**config.mk**
```make
export PLATFORM = ihp-sg13g2
export DESIGN_NAME = dsp_issue_ctrl_flat
export DESIGN_NICKNAME = d
export VERILOG_FILES = /design/src/rtl/dsp_issue_ctrl_if.sv /design/src/rtl/dsp_issue_ctrl.sv /design/src/flat_wrapper.sv
export SDC_FILE = /design/constraint.sdc
export NUM_CORES = 1
export LEC_CHECK = 0
export BUFFER_PORTS_ARGS = -buffer_cell sg13g2_buf_4
export CAP_MARGIN = 20
export CORE_ASPECT_RATIO = 1.4
export CORE_UTILIZATION = 50
export CTS_BUF_LIST = sg13g2_buf_16
export CTS_CLUSTER_SIZE = 6
export DETAILED_ROUTE_END_ITERATION = 10
export HOLD_SLACK_MARGIN = 0.05
export MAX_ROUTING_LAYER = Metal4
export PLACE_DENSITY = 0.73
export SLEW_MARGIN = 20
export SYNTH_ARGS = -nofsm -noshare
export SYNTH_HDL_FRONTEND = slang
export SYNTH_SLANG_ARGS = --single-unit
```
**constraint.sdc**
```tcl
create_clock -name clk -period 2.1 [get_ports clk]
set_input_delay 0.21 -clock clk [delete_from_list [all_inputs] [get_ports clk]]
set_output_delay 0.21 -clock clk [all_outputs]
set_load 0.01 [all_outputs]
```
**src/rtl/dsp_issue_ctrl_if.sv**
```systemverilog
// Operand stream and DSP issue bus for dsp_issue_ctrl.
// The master side is the producer of operand words and the consumer of the DSP-side outputs.
interface dsp_issue_ctrl_if #(
    parameter int unsigned N = 32,
    parameter int unsigned M = 32
) ();
    logic             in_valid;
    logic             in_ready;
    logic [1:0]       in_mode;
    logic             in_mac;
    logic [N-1:0]     in_aa;
    logic [M-1:0]     in_bb;
    logic [N+M-1:0]   in_cc;
    logic             start;
    logic [1:0]       mode;
    logic             mac;
    logic [N-1:0]     aa;
    logic [M-1:0]     bb;
    logic [N+M-1:0]   cc;
    logic             busy;
    logic             err_mode;

    modport master (
        output in_valid, in_mode, in_mac, in_aa, in_bb, in_cc,
        input  in_ready, start, mode, mac, aa, bb, cc, busy, err_mode
    );

    modport slave (
        input  in_valid, in_mode, in_mac, in_aa, in_bb, in_cc,
        output in_ready, start, mode, mac, aa, bb, cc, busy, err_mode
    );
endinterface

```
**src/rtl/dsp_issue_ctrl.sv**
```systemverilog
// Operand issue controller in front of DSP_top.
// Buffers operand words in a FIFO and issues them with the per-mode minimum
// interval, draining the DSP pipeline before any mode/mac change.
// Optional: define DSP_ISSUE_SIGNEXT_EN to sign-extend the upper halves of
// aa (modes 0/1) and bb (mode 0) from their midpoint bit at issue.
module dsp_issue_ctrl #(
    parameter int unsigned N     = 32,
    parameter int unsigned M     = 32,
    parameter int unsigned PIPES = 2,
    parameter int unsigned DEPTH = 4
) (
    input  logic           clk,
    input  logic           rst,
    dsp_issue_ctrl_if.slave bus
);
    localparam int unsigned AW        = (DEPTH > 1) ? $clog2(DEPTH) : 1;
    localparam int unsigned CW        = $clog2(DEPTH) + 1;
    localparam int unsigned W         = 2 * (N + M) + 3;
    localparam int unsigned DRAIN_MAX = 4 + PIPES + 2;
    localparam int unsigned GW        = $clog2(DRAIN_MAX + 1);

    typedef enum logic [1:0] {IDLE, ISSUE, GAP, DRAIN} state_t;

    logic [W-1:0]   mem [DEPTH];
    logic [AW-1:0]  wr_ptr;
    logic [AW-1:0]  rd_ptr;
    logic [CW-1:0]  cnt;
    logic [CW-1:0]  cnt_nxt;
    state_t         state;
    logic [1:0]     gap_cnt;
    logic [GW-1:0]  age;
    logic [GW-1:0]  drain_lim;
    logic           have_cfg;

    logic [W-1:0]   head;
    logic [1:0]     head_mode;
    logic           head_mac;
    logic [N-1:0]   head_aa;
    logic [M-1:0]   head_bb;
    logic [N+M-1:0] head_cc;
    logic [N-1:0]   issue_aa;
    logic [M-1:0]   issue_bb;
    logic [2:0]     new_int;

    logic wr_en;
    logic bad_word;
    logic cfg_match;
    logic issue;
    logic gap_nxt;

    // Minimum start-to-start interval for a given DSP mode.
    function automatic logic [2:0] int_of(input logic [1:0] md);
        case (md)
            2'd0:    int_of = 3'd1;
            2'd1:    int_of = 3'd2;
            default: int_of = 3'd4;
        endcase
    endfunction

    // Head-of-queue field split.
    always_comb begin
        head      = mem[rd_ptr];
        head_cc   = head[N+M-1:0];
        head_bb   = head[N+2*M-1:N+M];
        head_aa   = head[2*N+2*M-1:N+2*M];
        head_mac  = head[2*N+2*M];
        head_mode = head[2*N+2*M+2:2*N+2*M+1];
    end

    // Issue decision: same config issues freely, a new config waits out the drain window.
    always_comb begin
        wr_en     = bus.in_valid && bus.in_ready && (bus.in_mode != 2'd3);
        bad_word  = bus.in_valid && bus.in_ready && (bus.in_mode == 2'd3);
        cfg_match = !have_cfg || ((head_mode == bus.mode) && (head_mac == bus.mac));
        drain_lim = GW'(int_of(bus.mode)) + GW'(PIPES + 2);
        issue     = (cnt != '0) && (state != GAP) && (cfg_match || (age >= drain_lim));
        cnt_nxt   = cnt + CW'(wr_en) - CW'(issue);
        new_int   = int_of(head_mode);
        gap_nxt   = (issue && (new_int != 3'd1)) || ((state == GAP) && (gap_cnt != 2'd0));
    end

    // Operand shaping applied at issue time.
    always_comb begin
        issue_aa = head_aa;
        issue_bb = head_bb;
`ifdef DSP_ISSUE_SIGNEXT_EN
        if ((head_mode == 2'd0) || (head_mode == 2'd1)) begin
            for (int i = int'(N / 2) + 1; i < int'(N); i++) begin
                issue_aa[i] = head_aa[N/2];
            end
        end
        if (head_mode == 2'd0) begin
            for (int i = int'(M / 2) + 1; i < int'(M); i++) begin
                issue_bb[i] = head_bb[M/2];
            end
        end
`endif
    end

    // FIFO storage; mode-3 words never get written.
    always_ff @(posedge clk) begin
        if (wr_en) begin
            mem[wr_ptr] <= {bus.in_mode, bus.in_mac, bus.in_aa, bus.in_bb, bus.in_cc};
        end
    end

    // FIFO pointers and occupancy.
    always_ff @(posedge clk) begin
        if (rst) begin
            wr_ptr <= '0;
            rd_ptr <= '0;
            cnt    <= '0;
        end else begin
            if (wr_en) wr_ptr <= wr_ptr + AW'(1);
            if (issue) rd_ptr <= rd_ptr + AW'(1);
            cnt <= cnt_nxt;
        end
    end

    // Issue FSM with registered DSP-side outputs and status.
    always_ff @(posedge clk) begin
        if (rst) begin
            state        <= IDLE;
            gap_cnt      <= 2'd0;
            age          <= GW'(DRAIN_MAX);
            have_cfg     <= 1'b0;
            bus.start    <= 1'b0;
            bus.mode     <= 2'd0;
            bus.mac      <= 1'b0;
            bus.aa       <= '0;
            bus.bb       <= '0;
            bus.cc       <= '0;
            bus.in_ready <= 1'b0;
            bus.busy     <= 1'b0;
            bus.err_mode <= 1'b0;
        end else begin
            bus.start    <= issue;
            bus.in_ready <= (cnt_nxt != CW'(DEPTH));
            bus.busy     <= (cnt_nxt != '0) || gap_nxt;
            if (bad_word) bus.err_mode <= 1'b1;

            if (issue) begin
                age <= GW'(1);
            end else if (age < GW'(DRAIN_MAX)) begin
                age <= age + GW'(1);
            end

            if (issue) begin
                have_cfg <= 1'b1;
                bus.mode <= head_mode;
                bus.mac  <= head_mac;
                bus.aa   <= issue_aa;
                bus.bb   <= issue_bb;
                bus.cc   <= head_cc;
            end

            case (state)
                IDLE, ISSUE, DRAIN: begin
                    if (issue) begin
                        if (new_int == 3'd1) begin
                            state <= (cnt_nxt != '0) ? ISSUE : IDLE;
                        end else begin
                            state   <= GAP;
                            gap_cnt <= 2'(new_int - 3'd2);
                        end
                    end else if (cnt != '0) begin
                        state <= DRAIN;
                    end else begin
                        state <= IDLE;
                    end
                end
                GAP: begin
                    if (gap_cnt != 2'd0) begin
                        gap_cnt <= gap_cnt - 2'd1;
                    end else begin
                        state <= (cnt_nxt != '0) ? ISSUE : IDLE;
                    end
                end
                default: state <= IDLE;
            endcase
        end
    end
endmodule

```
**src/flat_wrapper.sv**
```systemverilog
// flat-port wrapper written by rule: the top's interface ports become plain ports
module dsp_issue_ctrl_flat 
#(
    parameter int unsigned N     = 32,
    parameter int unsigned M     = 32,
    parameter int unsigned PIPES = 2,
    parameter int unsigned DEPTH = 4
)
  (clk, rst, bus_in_valid, bus_in_mode, bus_in_mac, bus_in_aa, bus_in_bb, bus_in_cc, bus_in_ready, bus_start, bus_mode, bus_mac, bus_aa, bus_bb, bus_cc, bus_busy, bus_err_mode);
  dsp_issue_ctrl_if #(.N(N), .M(M)) bus_i ();
  input  logic clk;
  input  logic rst;
  input wire logic [$bits(bus_i.in_valid)-1:0] bus_in_valid;
  input wire logic [$bits(bus_i.in_mode)-1:0] bus_in_mode;
  input wire logic [$bits(bus_i.in_mac)-1:0] bus_in_mac;
  input wire logic [$bits(bus_i.in_aa)-1:0] bus_in_aa;
  input wire logic [$bits(bus_i.in_bb)-1:0] bus_in_bb;
  input wire logic [$bits(bus_i.in_cc)-1:0] bus_in_cc;
  output wire logic [$bits(bus_i.in_ready)-1:0] bus_in_ready;
  output wire logic [$bits(bus_i.start)-1:0] bus_start;
  output wire logic [$bits(bus_i.mode)-1:0] bus_mode;
  output wire logic [$bits(bus_i.mac)-1:0] bus_mac;
  output wire logic [$bits(bus_i.aa)-1:0] bus_aa;
  output wire logic [$bits(bus_i.bb)-1:0] bus_bb;
  output wire logic [$bits(bus_i.cc)-1:0] bus_cc;
  output wire logic [$bits(bus_i.busy)-1:0] bus_busy;
  output wire logic [$bits(bus_i.err_mode)-1:0] bus_err_mode;
  assign bus_i.in_valid = bus_in_valid;
  assign bus_i.in_mode = bus_in_mode;
  assign bus_i.in_mac = bus_in_mac;
  assign bus_i.in_aa = bus_in_aa;
  assign bus_i.in_bb = bus_in_bb;
  assign bus_i.in_cc = bus_in_cc;
  assign bus_in_ready = bus_i.in_ready;
  assign bus_start = bus_i.start;
  assign bus_mode = bus_i.mode;
  assign bus_mac = bus_i.mac;
  assign bus_aa = bus_i.aa;
  assign bus_bb = bus_i.bb;
  assign bus_cc = bus_i.cc;
  assign bus_busy = bus_i.busy;
  assign bus_err_mode = bus_i.err_mode;
  dsp_issue_ctrl #(.N(N), .M(M), .PIPES(PIPES), .DEPTH(DEPTH)) u_core (.clk(clk), .rst(rst), .bus(bus_i));
endmodule
```
# Word-level counts from Yosys, hierarchy flattened
# Memory sizes are Yosys's and may differ from the RTL's. A register that Yosys moved wholly into a read port is not among the register bits.
# Index checks and enable logic that the tools add are counted.
# word_totals
inputBits,134
out_inout_bits,135
memories,1
reg_bits,151
ramBits,524
wordCells,86
# mem_list
name,words,width,read_ports,rd_clocked_by_memory_dff,write_ports,line_no,rtl
u_core.mem,4,131,1,1,1,dsp_issue_ctrl.sv:24,logic [W-1:0] mem [DEPTH];
# classes
reduce_logical,23
eq_ne,17
add_sub_neg,8
n_lt_le_gt_ge,2
n_mux,18
# ops
op,n
2-to-1 mux 2 bit,9
case mux 3 bit (2 select lines),2
"!= test 2 bit, second input constant",5
logical AND 1 bit,8
2-to-1 mux 4 bit,2
case mux 2 bit (2 select lines),2
"== test 2 x 1 -> 1 bit, second input constant",3
"== test 2 bit, second input constant",3
logical NOT 2 bit,3
nonzero test 3 bit,2
"adder 2 x 1 -> 2 bit, second input constant",2
"adder 3 x 3 -> 4 bit, second input constant",1
"adder 4 x 1 -> 4 bit, second input constant",1
greater-or-equal comparator 4 bit,1
logical OR 1 bit,4
"< comparator 4 bit, second input constant",1
nonzero test 2 bit,2
adder 3 x 1 -> 3 bit,1
"== test 3 x 1 -> 1 bit, second input constant",1
2-to-1 mux 1 bit,3
"!= test 3 x 1 -> 1 bit, second input constant",1
"!= test 3 bit, second input constant",1
AND reduction 3 bit,1
OR reduction 3 bit,1
8 further kinds,8

# Depth between registers and ports, before layout
# Gate-level depths: netlist (run 1).
# depth
depth_word,12
ltp_mapped,11
ltp_nobuf,6

# Least setup slack after synthesis (run 1)
# OpenSTA, ideal clock, no wires.
# synth_path
path_type,register to register
from,reg with a tool-made name
to,"reg, netlist name u_core.bus.cc[61]"
arrival_ns,1.280
period_less_slack_ns,1.406
path_slack_ns,0.694
setup_time_ns,0.126
path_buffers,5
required_time_ns,1.974
stages_incl_launch_ff,12
path_cell_list,dfrbpq_1 -> buf_8 -> mux4_1 -> xnor2_1 -> and4_1 -> buf_2 -> nor2_1 -> buf_8 -> buf_8 -> buf_8 -> nand2_1 -> a21oi_1

==> results of run 1 <==
-- worst paths after layout --
kind	depth (start not counted)	to	startpoint
worst min register to register	2	u_core.bus.cc[42]	u_core.bus.cc[42]
worst max register to register	7	u_core.bus.cc[17]	flop
worst min-delay path	3	u_core.state[1]	rst
worst max-delay path	7	u_core.bus.cc[17]	flop
-- layer usage --
metal / part of all wire [%] / wire length [µm] / vias to the layer above / GRT usage, %
Metal2: 55 / 55400 / 8603 / 24.7
Metal4: 1.1 / 1080 / 0 / 0.0674
Metal3: 43 / 43400 / 189 / 15.5
Metal5: 0 / 0 / - / -
Metal1: - / - / 9881 / -
-- power by group --
group          internal, µW  switching, µW
Sequential            21300           1090
Clock                 12200           4720
Combinational          4910           3690
Total                 38500           9500
-- final cells by class --
cell class	count	area share (%)
Clock buffer	177	11.0
Sequential cell	677	45.4
Multi-Input combinational cell	1157	25.8
Clock inverter	1	0.00745
Timing Repair Buffer	642	11.1
Inverter	8	0.0596
Tie cell	677	6.72
-- metrics by stage --
step                      setup WS (ps)  cell area, µm²  hold WS (ps)  std cells  utilization [%]
after CTS                          84.6           73100           107       3339             68.4
final                               190           73100           154       3339             68.4
after global routing               36.6           73100           123       3339             68.4
after floorplan                     694           58800           274       2673                -
after global placement              111           62900           284       3030             58.9
after detailed placement           74.9           62900           293       3030             58.9
-- registers in the layout, indices dropped and copies added (netlist names), named ones only --
name / cells
u_core.bus.start: 1
u_core.bus.aa: 32
u_core.wr_ptr: 2
u_core.bus.bb: 32
u_core.mem: 524
u_core.bus.busy: 1
u_core.cnt: 3
u_core.state: 2
u_core.bus.mode: 2
u_core.age: 4
u_core.bus.mac: 1
u_core.bus.cc: 64
u_core.bus.in_ready: 1
u_core.have_cfg: 1
u_core.bus.err_mode: 1
u_core.rd_ptr: 2
u_core.gap_cnt: 2
-- worst min-delay path: stages --
cell and delay [ps]:
buf_4 120, buf_1 110, a221oi_1 50
-- Yosys cell counts (all sizes together) (4+ instances only) --
| master | count |
|---|---|
| dfrbpq | 677 |
| mux2 | 528 |
| nand2 | 267 |
| buf | 154 |
| a21oi | 144 |
| mux4 | 131 |
| nor2 | 20 |
| o21ai | 12 |
| nor3 | 10 |
| inv | 8 |
| nor2b | 8 |
| xnor2 | 7 |
| nand2b | 5 |
| nand3 | 5 |
| a221oi | 4 |
-- cells by family (layout without fill, tap and decap cells) --
| group | after synthesis | count (layout) | share of synthesized area, % |
|---|---|---|---|
| AOI/OAI and AO/OA | 162 | 162 | 2.89 |
| xor gates and xnor gates | 8 | 8 | 0.215 |
| buffers and inverters | 162 | 828 | 3.55 |
| DFF | 677 | 677 | 61.5 |
| muxes | 659 | 659 | 27.0 |
| other | 1 | 677 | 0.0135 |
| and+or+nand+nor | 328 | 328 | 4.80 |
-- what timing repair did --
item,CTS,global route
endpoints found under the hold margin,524,0
setup endpoints to repair,0,8
resized for setup,0,1
hold buffers,131,0
setup buffers,0,0
==> impl_metrics.ini, run 1 <==
[cts]
cts-root-buf = buf_16
insertion_delay_ps = 390
cts_buffer_depth = 4
numClockSinks = 677
htree_levels = 5
cts_tree = done
clkSlewWorstSetupHoldPaths_ps = 20
cts_buffers = 162

[pwr]
p_total_uw = 48000
power_per_cell_area_mw_per_mm2 = 656
peakVddDrop_v = 0.0126
power.leakage_uw = 2.77

[finish]
layout_common_cells = tiehi (677), dfrbpq_1 (676), mux2_1 (528), buf_4 (275), nand2_1 (237)
seq_area_mm2 = 0.0332
syn_to_final_growth_pct = 35.5
diodes = 0
n_fill_cell = 4434
fin_nets = 3459
multi_input_area_mm2 = 0.0188
drive_above_1_share_pct = 16.0
final_common_cell = tiehi

[worst_setup_path]
cp.required_ps = 2360
path_delay_family = buffers and inverters
cp.arrival_ps = 2170
worstSetupPathType = reg -> reg
crit_top_cell = buf_1
path_cells = buf_1 > buf_1 > buf_1 > buf_1 > mux4_1 > nand2_1 > a21oi_1
start_kind = flop
r2r_setup_slack_ps = 190
critPathMaxFanout = 8
crit_buf_inv = 4
crit_path_max_incr_delay_ps = 340
slowest_stage = dfrbpq_1
cp-end-kind = flop

[yosys]
synthCells = 1997
ys.flop_type = dfrbpq_1
synthDistinctLibCells = 32
syn-cell-area_mm2 = 0.0539
yosys.area.top_type_share_pct = 61.5
ys_seq_elements = 677
syn_area_per_cell_um2 = 27.0
ys_seq_area_share_pct = 61.5
yosys-top-cells-area = dfrbpq_1 (62%), mux2_1 (18%), mux4_1 (9.3%)
yosysWarnings = 1
netlist.top_cell.by_area = dfrbpq_1

[sta]
final.min_clock_period_ps = 1910
setup_viol = 0
tns_ps = 0
rsz0062_at_grt = no
hold_viol = 0
drv_fanout = 1
maxSlewHeadroom_pct = 81.9
worst_pin_slew_ps = 454
period_share_pct = 91.0
fmaxAchievable_ghz = 0.523
slew_violations = 0
skew_ps = 6.36

[place]
port_buffers = 268
dpl.hpwl_um = 73500
gp_congestion = 0.633

[route]
vias_per_cell = 5.59
drt-pass1-iter-count = 5
routed_wl_um = 99800
remaining_drc_errors = 0
ant_nets = 0
first_iter_violations = 652
num_vias = 18673
wl_per_cell_um = 29.9

[grt]
grt_use_total_pct = 13.6
antenna_found_initial = 0
grt_overflow_total = 0
grt_pass1_vias = 20962
grt_pass1_wl_um = 155000
grt_max_degree = 17

[outcome]
run_status = complete, but fails checks
violations = fanout limit

[die]
core-area_mm2 = 0.107
fp-row-count = 102
nWellTaps = 0
num_io_pins = 269
die_w_um = 313
dieArea_mm2 = 0.132
die_h_um = 424
initial_utilization_pct = 50.5

[job]
max-cap-violations = 0

[worst_hold_path]
hp-class = in -> reg
(Power assumes the default switching activity.)
==> inputs of run 2 (changes only) <==
==> constraint.sdc (replaced) <==
create_clock -name clk -period 1.85 [get_ports clk]
set_input_delay 0.185 -clock clk [delete_from_list [all_inputs] [get_ports clk]]
set_output_delay 0.185 -clock clk [all_outputs]
set_load 0.01 [all_outputs]
==> impl_metrics.ini, run 2 (synthesis gave the netlist of run 1 again) <==
[route]
ant_nets = 0
first_iter_violations = 771
remaining_drc_errors = 0
wl_per_cell_um = 29.9
routed_wl_um = 99600
vias_per_cell = 5.58
num_vias = 18593
drt-pass1-iter-count = 5

[sta]
rsz0062_at_grt = no
worst_slack_ps = 153
fin_hold_ws_ps = 128
final.min_clock_period_ps = 1700
fmaxAchievable_ghz = 0.589
worst_pin_slew_ps = 455
tns_ps = 0
hold_viol = 0
skew_ps = 9.26
maxSlewHeadroom_pct = 81.9
setup_viol = 0
slew_violations = 0
drv_fanout = 1
period_share_pct = 91.7

[grt]
grt_overflow_total = 0
grt_max_degree = 17
grt_pass1_vias = 20797
antenna_found_initial = 0
grt_pass1_wl_um = 154000
grt_use_total_pct = 13.4

[pwr]
peakVddDrop_v = 0.0259
power_per_cell_area_mw_per_mm2 = 745
power.leakage_uw = 2.78

[cts]
cts_tree = done
cts_buffers = 162
htree_levels = 5
insertion_delay_ps = 390
cts_setup_buffers = 0
cts_buffer_depth = 4
cts-root-buf = buf_16
numClockSinks = 677
clkSlewWorstSetupHoldPaths_ps = 20

[finish]
n_fill_cell = 4340
layout_common_cells = tiehi (677), dfrbpq_1 (676), mux2_1 (528), buf_4 (284), nand2_1 (237)
fin_nets = 3455
drive_above_1_share_pct = 17.5
diodes = 0
seq_area_mm2 = 0.0332
multi_input_area_mm2 = 0.0188
reg_top3 = u_core.mem (524), u_core.bus.cc (64)
syn_to_final_growth_pct = 36.0
top_register = u_core.mem
largest_register_ffs = 524
final_util_pct = 68.7
final_common_cell = tiehi

[worst_hold_path]
min_to = u_core.bus.err_mode
hp-class = in -> reg
hold_depth = 4
hp-start = bus_in_valid

[worst_setup_path]
reg2reg_depth = 7
cp.arrival_ps = 1960
worstSetupPathType = reg -> reg
cp-end-kind = flop
cp.required_ps = 2110
start_kind = flop
reg2reg_to = u_core.bus.aa[17]
r2r_setup_slack_ps = 150
critPathMaxFanout = 8

[place]
gp_congestion = 0.638
port_buffers = 268
dpl.hpwl_um = 73400
dp_slack_ps = -12.0

[die]
dieArea_mm2 = 0.132
die_h_um = 424
fp-row-count = 102
num_io_pins = 269
core-area_mm2 = 0.107
nWellTaps = 0
die_w_um = 313
initial_utilization_pct = 50.5

[job]
max-cap-violations = 0

[outcome]
run_status = complete, but fails checks
violations = fanout limit
run 2: changes by cell type in the layout (fill, tap and decap cells not counted), sizes merged:
| cell | previous run | this run |
|---|---|---|
| buf | 688 | 683 |
| dlygate4sd3 | 131 | 132 |
run 2: power breakdown:
group	total, µW	internal [µW]	switching, µW
combinational	9960	5770	4190
clock	19300	13900	5370
sequential	25400	24200	1220
run 2: timing repair:
| action | 4_1_cts | 5_1_grt |
|---|---|---|
| resized for setup | 1 | 4 |
| endpoints found under the setup margin | 8 | 55 |
| endpoints found under the hold margin | 526 | 0 |
| cloned | 0 | 0 |
| pin swaps | 0 | 0 |
| hold buffers | 132 | 0 |
run 2: worst max path at each step:
stage | slack (ps) | depth (start not counted) | from | end
after global placement | 60 | 6 | u_core.bus.in_ready | u_core.mem[2][9]
after global routing | 2 | 10 | flop | u_core.bus.bb[2]
after floorplan | 440 | 11 | flop | u_core.bus.cc[61]
final | 150 | 7 | flop | u_core.bus.aa[17]
after detailed placement | -10 | 10 | flop | u_core.bus.bb[29]
after CTS | 30 | 6 | u_core.bus.in_ready | u_core.mem[2][23]
run 2: layer usage:
metal | vias up | track usage [%] | wire (µm)
Metal3 | 169 | 15.1 | 42800
Metal4 | 0 | 0.0385 | 955
Metal5 | - | - | 0
Metal1 | 9863 | - | -
Metal2 | 8561 | 24.8 | 55800
run 2: layout make-up:
cell class	count	area share [%]
clock buffers	177	10.9
multi-input cells	1157	25.7
flip-flops and latches	677	45.2
tie cells	677	6.70
inverters	8	0.0594
repair buffers	638	11.4
clock inverters	1	0.00742
run 2: worst max-delay path: stages (launching register included):
cell and delay (ps):
dfrbpq_1 220, buf_1 160, buf_1 290, buf_1 300, buf_1 300, mux4_1 200, nand2_1 50, a21oi_1 60
run 2: stage by stage:
step,instance area (µm²),power (µW),instances
after floorplan,58800,32400,2673
after global placement,63100,35000,3024
after detailed placement,63100,35300,3025
after CTS,73300,54800,3335
after global routing,73300,56400,3335
final,73300,54600,3335
==> inputs of run 3 (changes only) <==
--- a/config.mk
+++ b/config.mk
@@ -9,7 +9,7 @@
 export CAP_MARGIN = 20
 export CORE_ASPECT_RATIO = 1.4
 export CORE_UTILIZATION = 50
-export CTS_BUF_LIST = sg13g2_buf_16
+export CTS_BUF_LIST = sg13g2_buf_2 sg13g2_buf_4 sg13g2_buf_8
 export CTS_CLUSTER_SIZE = 6
 export DETAILED_ROUTE_END_ITERATION = 10
 export HOLD_SLACK_MARGIN = 0.05
==> impl_metrics.ini, run 3 (synthesis gave the netlist of run 1 again) <==
[finish]
diodes = 0
fin_nets = 3456
reg_top3 = u_core.mem (524), u_core.bus.cc (64)
top_register = u_core.mem
drive_above_1_share_pct = 17.5
final_util_pct = 65.1
stdcell_area_mm2 = 0.0695
syn_to_final_growth_pct = 28.9
final_common_cell = tiehi
largest_register_ffs = 524
layout_common_cells = tiehi (677), dfrbpq_1 (676), mux2_1 (528), buf_4 (284), nand2_1 (237)

[route]
drt-pass1-iter-count = 4
remaining_drc_errors = 0
num_vias = 18412
first_iter_violations = 652
vias_per_cell = 5.52
ant_nets = 0
routed_wl_um = 97600
wl_per_cell_um = 29.3

[grt]
antenna_found_initial = 0
grt_overflow_total = 0
grt_max_degree = 17
grt_use_total_pct = 13.2
grt_pass1_wl_um = 151000
grt_pass1_vias = 20758

[cts]
htree_levels = 5
numClockSinks = 677
cts_setup_buffers = 0
clkSlewWorstSetupHoldPaths_ps = 30
cts_buffers = 162
cts_tree = done
insertion_delay_ps = 420
cts-root-buf = buf_8
cts_buffer_depth = 4

[pwr]
peakVddDrop_v = 0.0256
power.leakage_uw = 2.88
power_per_cell_area_mw_per_mm2 = 669

[sta]
fmaxAchievable_ghz = 0.596
drv_fanout = 1
setup_viol = 0
skew_ps = 11.4
slew_violations = 0
period_share_pct = 90.7
hold_viol = 0
maxSlewHeadroom_pct = 81.7
final.min_clock_period_ps = 1680
worst_slack_ps = 173
worst_pin_slew_ps = 459

[die]
nWellTaps = 0
num_io_pins = 269
die_w_um = 313
dieArea_mm2 = 0.132
die_h_um = 424
fp-row-count = 102
initial_utilization_pct = 50.5
core-area_mm2 = 0.107

[worst_setup_path]
critPathMaxFanout = 8
cp.required_ps = 2130
worstSetupPathType = reg -> reg
cp-end-kind = flop
cp.arrival_ps = 1960
start_kind = flop
r2r_setup_slack_ps = 170

[job]
max-cap-violations = 0

[worst_hold_path]
hp-start = u_core.bus.cc[25]
hp-class = reg -> reg

[outcome]
run_status = complete, but fails checks
violations = fanout limit

[place]
port_buffers = 268
postPlaceCellArea_mm2 = 0.0631
gp_congestion = 0.638
dp_slack_ps = -12.0
dpl.hpwl_um = 73400
==> run 3: cell types whose count changed in the layout (fill, tap and decap cells not counted), sizes merged <==
| cell | delta |
|---|---|
| dlygate4sd3 | +1 |
==> run 3: final timing paths <==
check	cells after the start	end
setup reg to reg	10	u_core.bus.cc[63]
hold reg to reg	2	u_core.bus.cc[25]
hold / removal	2	u_core.bus.cc[25]
setup / recovery	10	u_core.bus.cc[63]
==> run 3: where the power goes <==
part / switching, µW / internal (µW) / total (µW)
logic: 4160 / 5770 / 9930
clock network: 4180 / 7020 / 11200
registers: 1210 / 24200 / 25400
total: 9560 / 37000 / 46500
==> run 3: worst max-delay path, stage by stage (launching register included) <==
cell	delay, ps
dfrbpq_2	250
mux4_1	290
xnor2_1	150
and4_1	140
nor2_2	80
buf_8	110
buf_2	130
buf_8	100
buf_2	120
nand2_1	70
a21oi_1	90
==> run 3: per-stage QoR <==
step | setup TNS [ps] | hold slack [ps] | power (µW) | instances
floorplan | 0 | 274 | 32400 | 2673
global placement | 0 | 284 | 35000 | 3024
detailed placement | -48.3 | 291 | 35300 | 3025
CTS | 0 | 67.2 | 46700 | 3335
global route | -21.9 | 272 | 48300 | 3336
finish | 0 | 299 | 46500 | 3336
==> run 3: final cells by class <==
cell class | instances | area [µm²]
clock buffers | 177 | 4170
clock inverters | 1 | 5.44
fillers | 4714 | 37300
inverters | 8 | 43.5
multi-input cells | 1157 | 18800
flip-flops and latches | 677 | 33200
tie cells | 677 | 4910
repair buffers | 639 | 8360
==> run 3: metal layers <==
| metal | vias to the layer above | wire (µm) | global-route usage, % |
|---|---|---|---|
| Metal1 | 9847 | - | - |
| Metal4 | 0 | 641 | 0.0385 |
| Metal3 | 139 | 42300 | 15.1 |
| Metal2 | 8426 | 54600 | 23.9 |
| Metal5 | - | 0 | - |
==> run 3: what timing repair did <==
item | in CTS | in global routing
resized for setup | 1 | 4
setup endpoints to repair | 8 | 54
cloned | 0 | 0
hold buffers | 132 | 1
hold endpoints to repair | 526 | 1
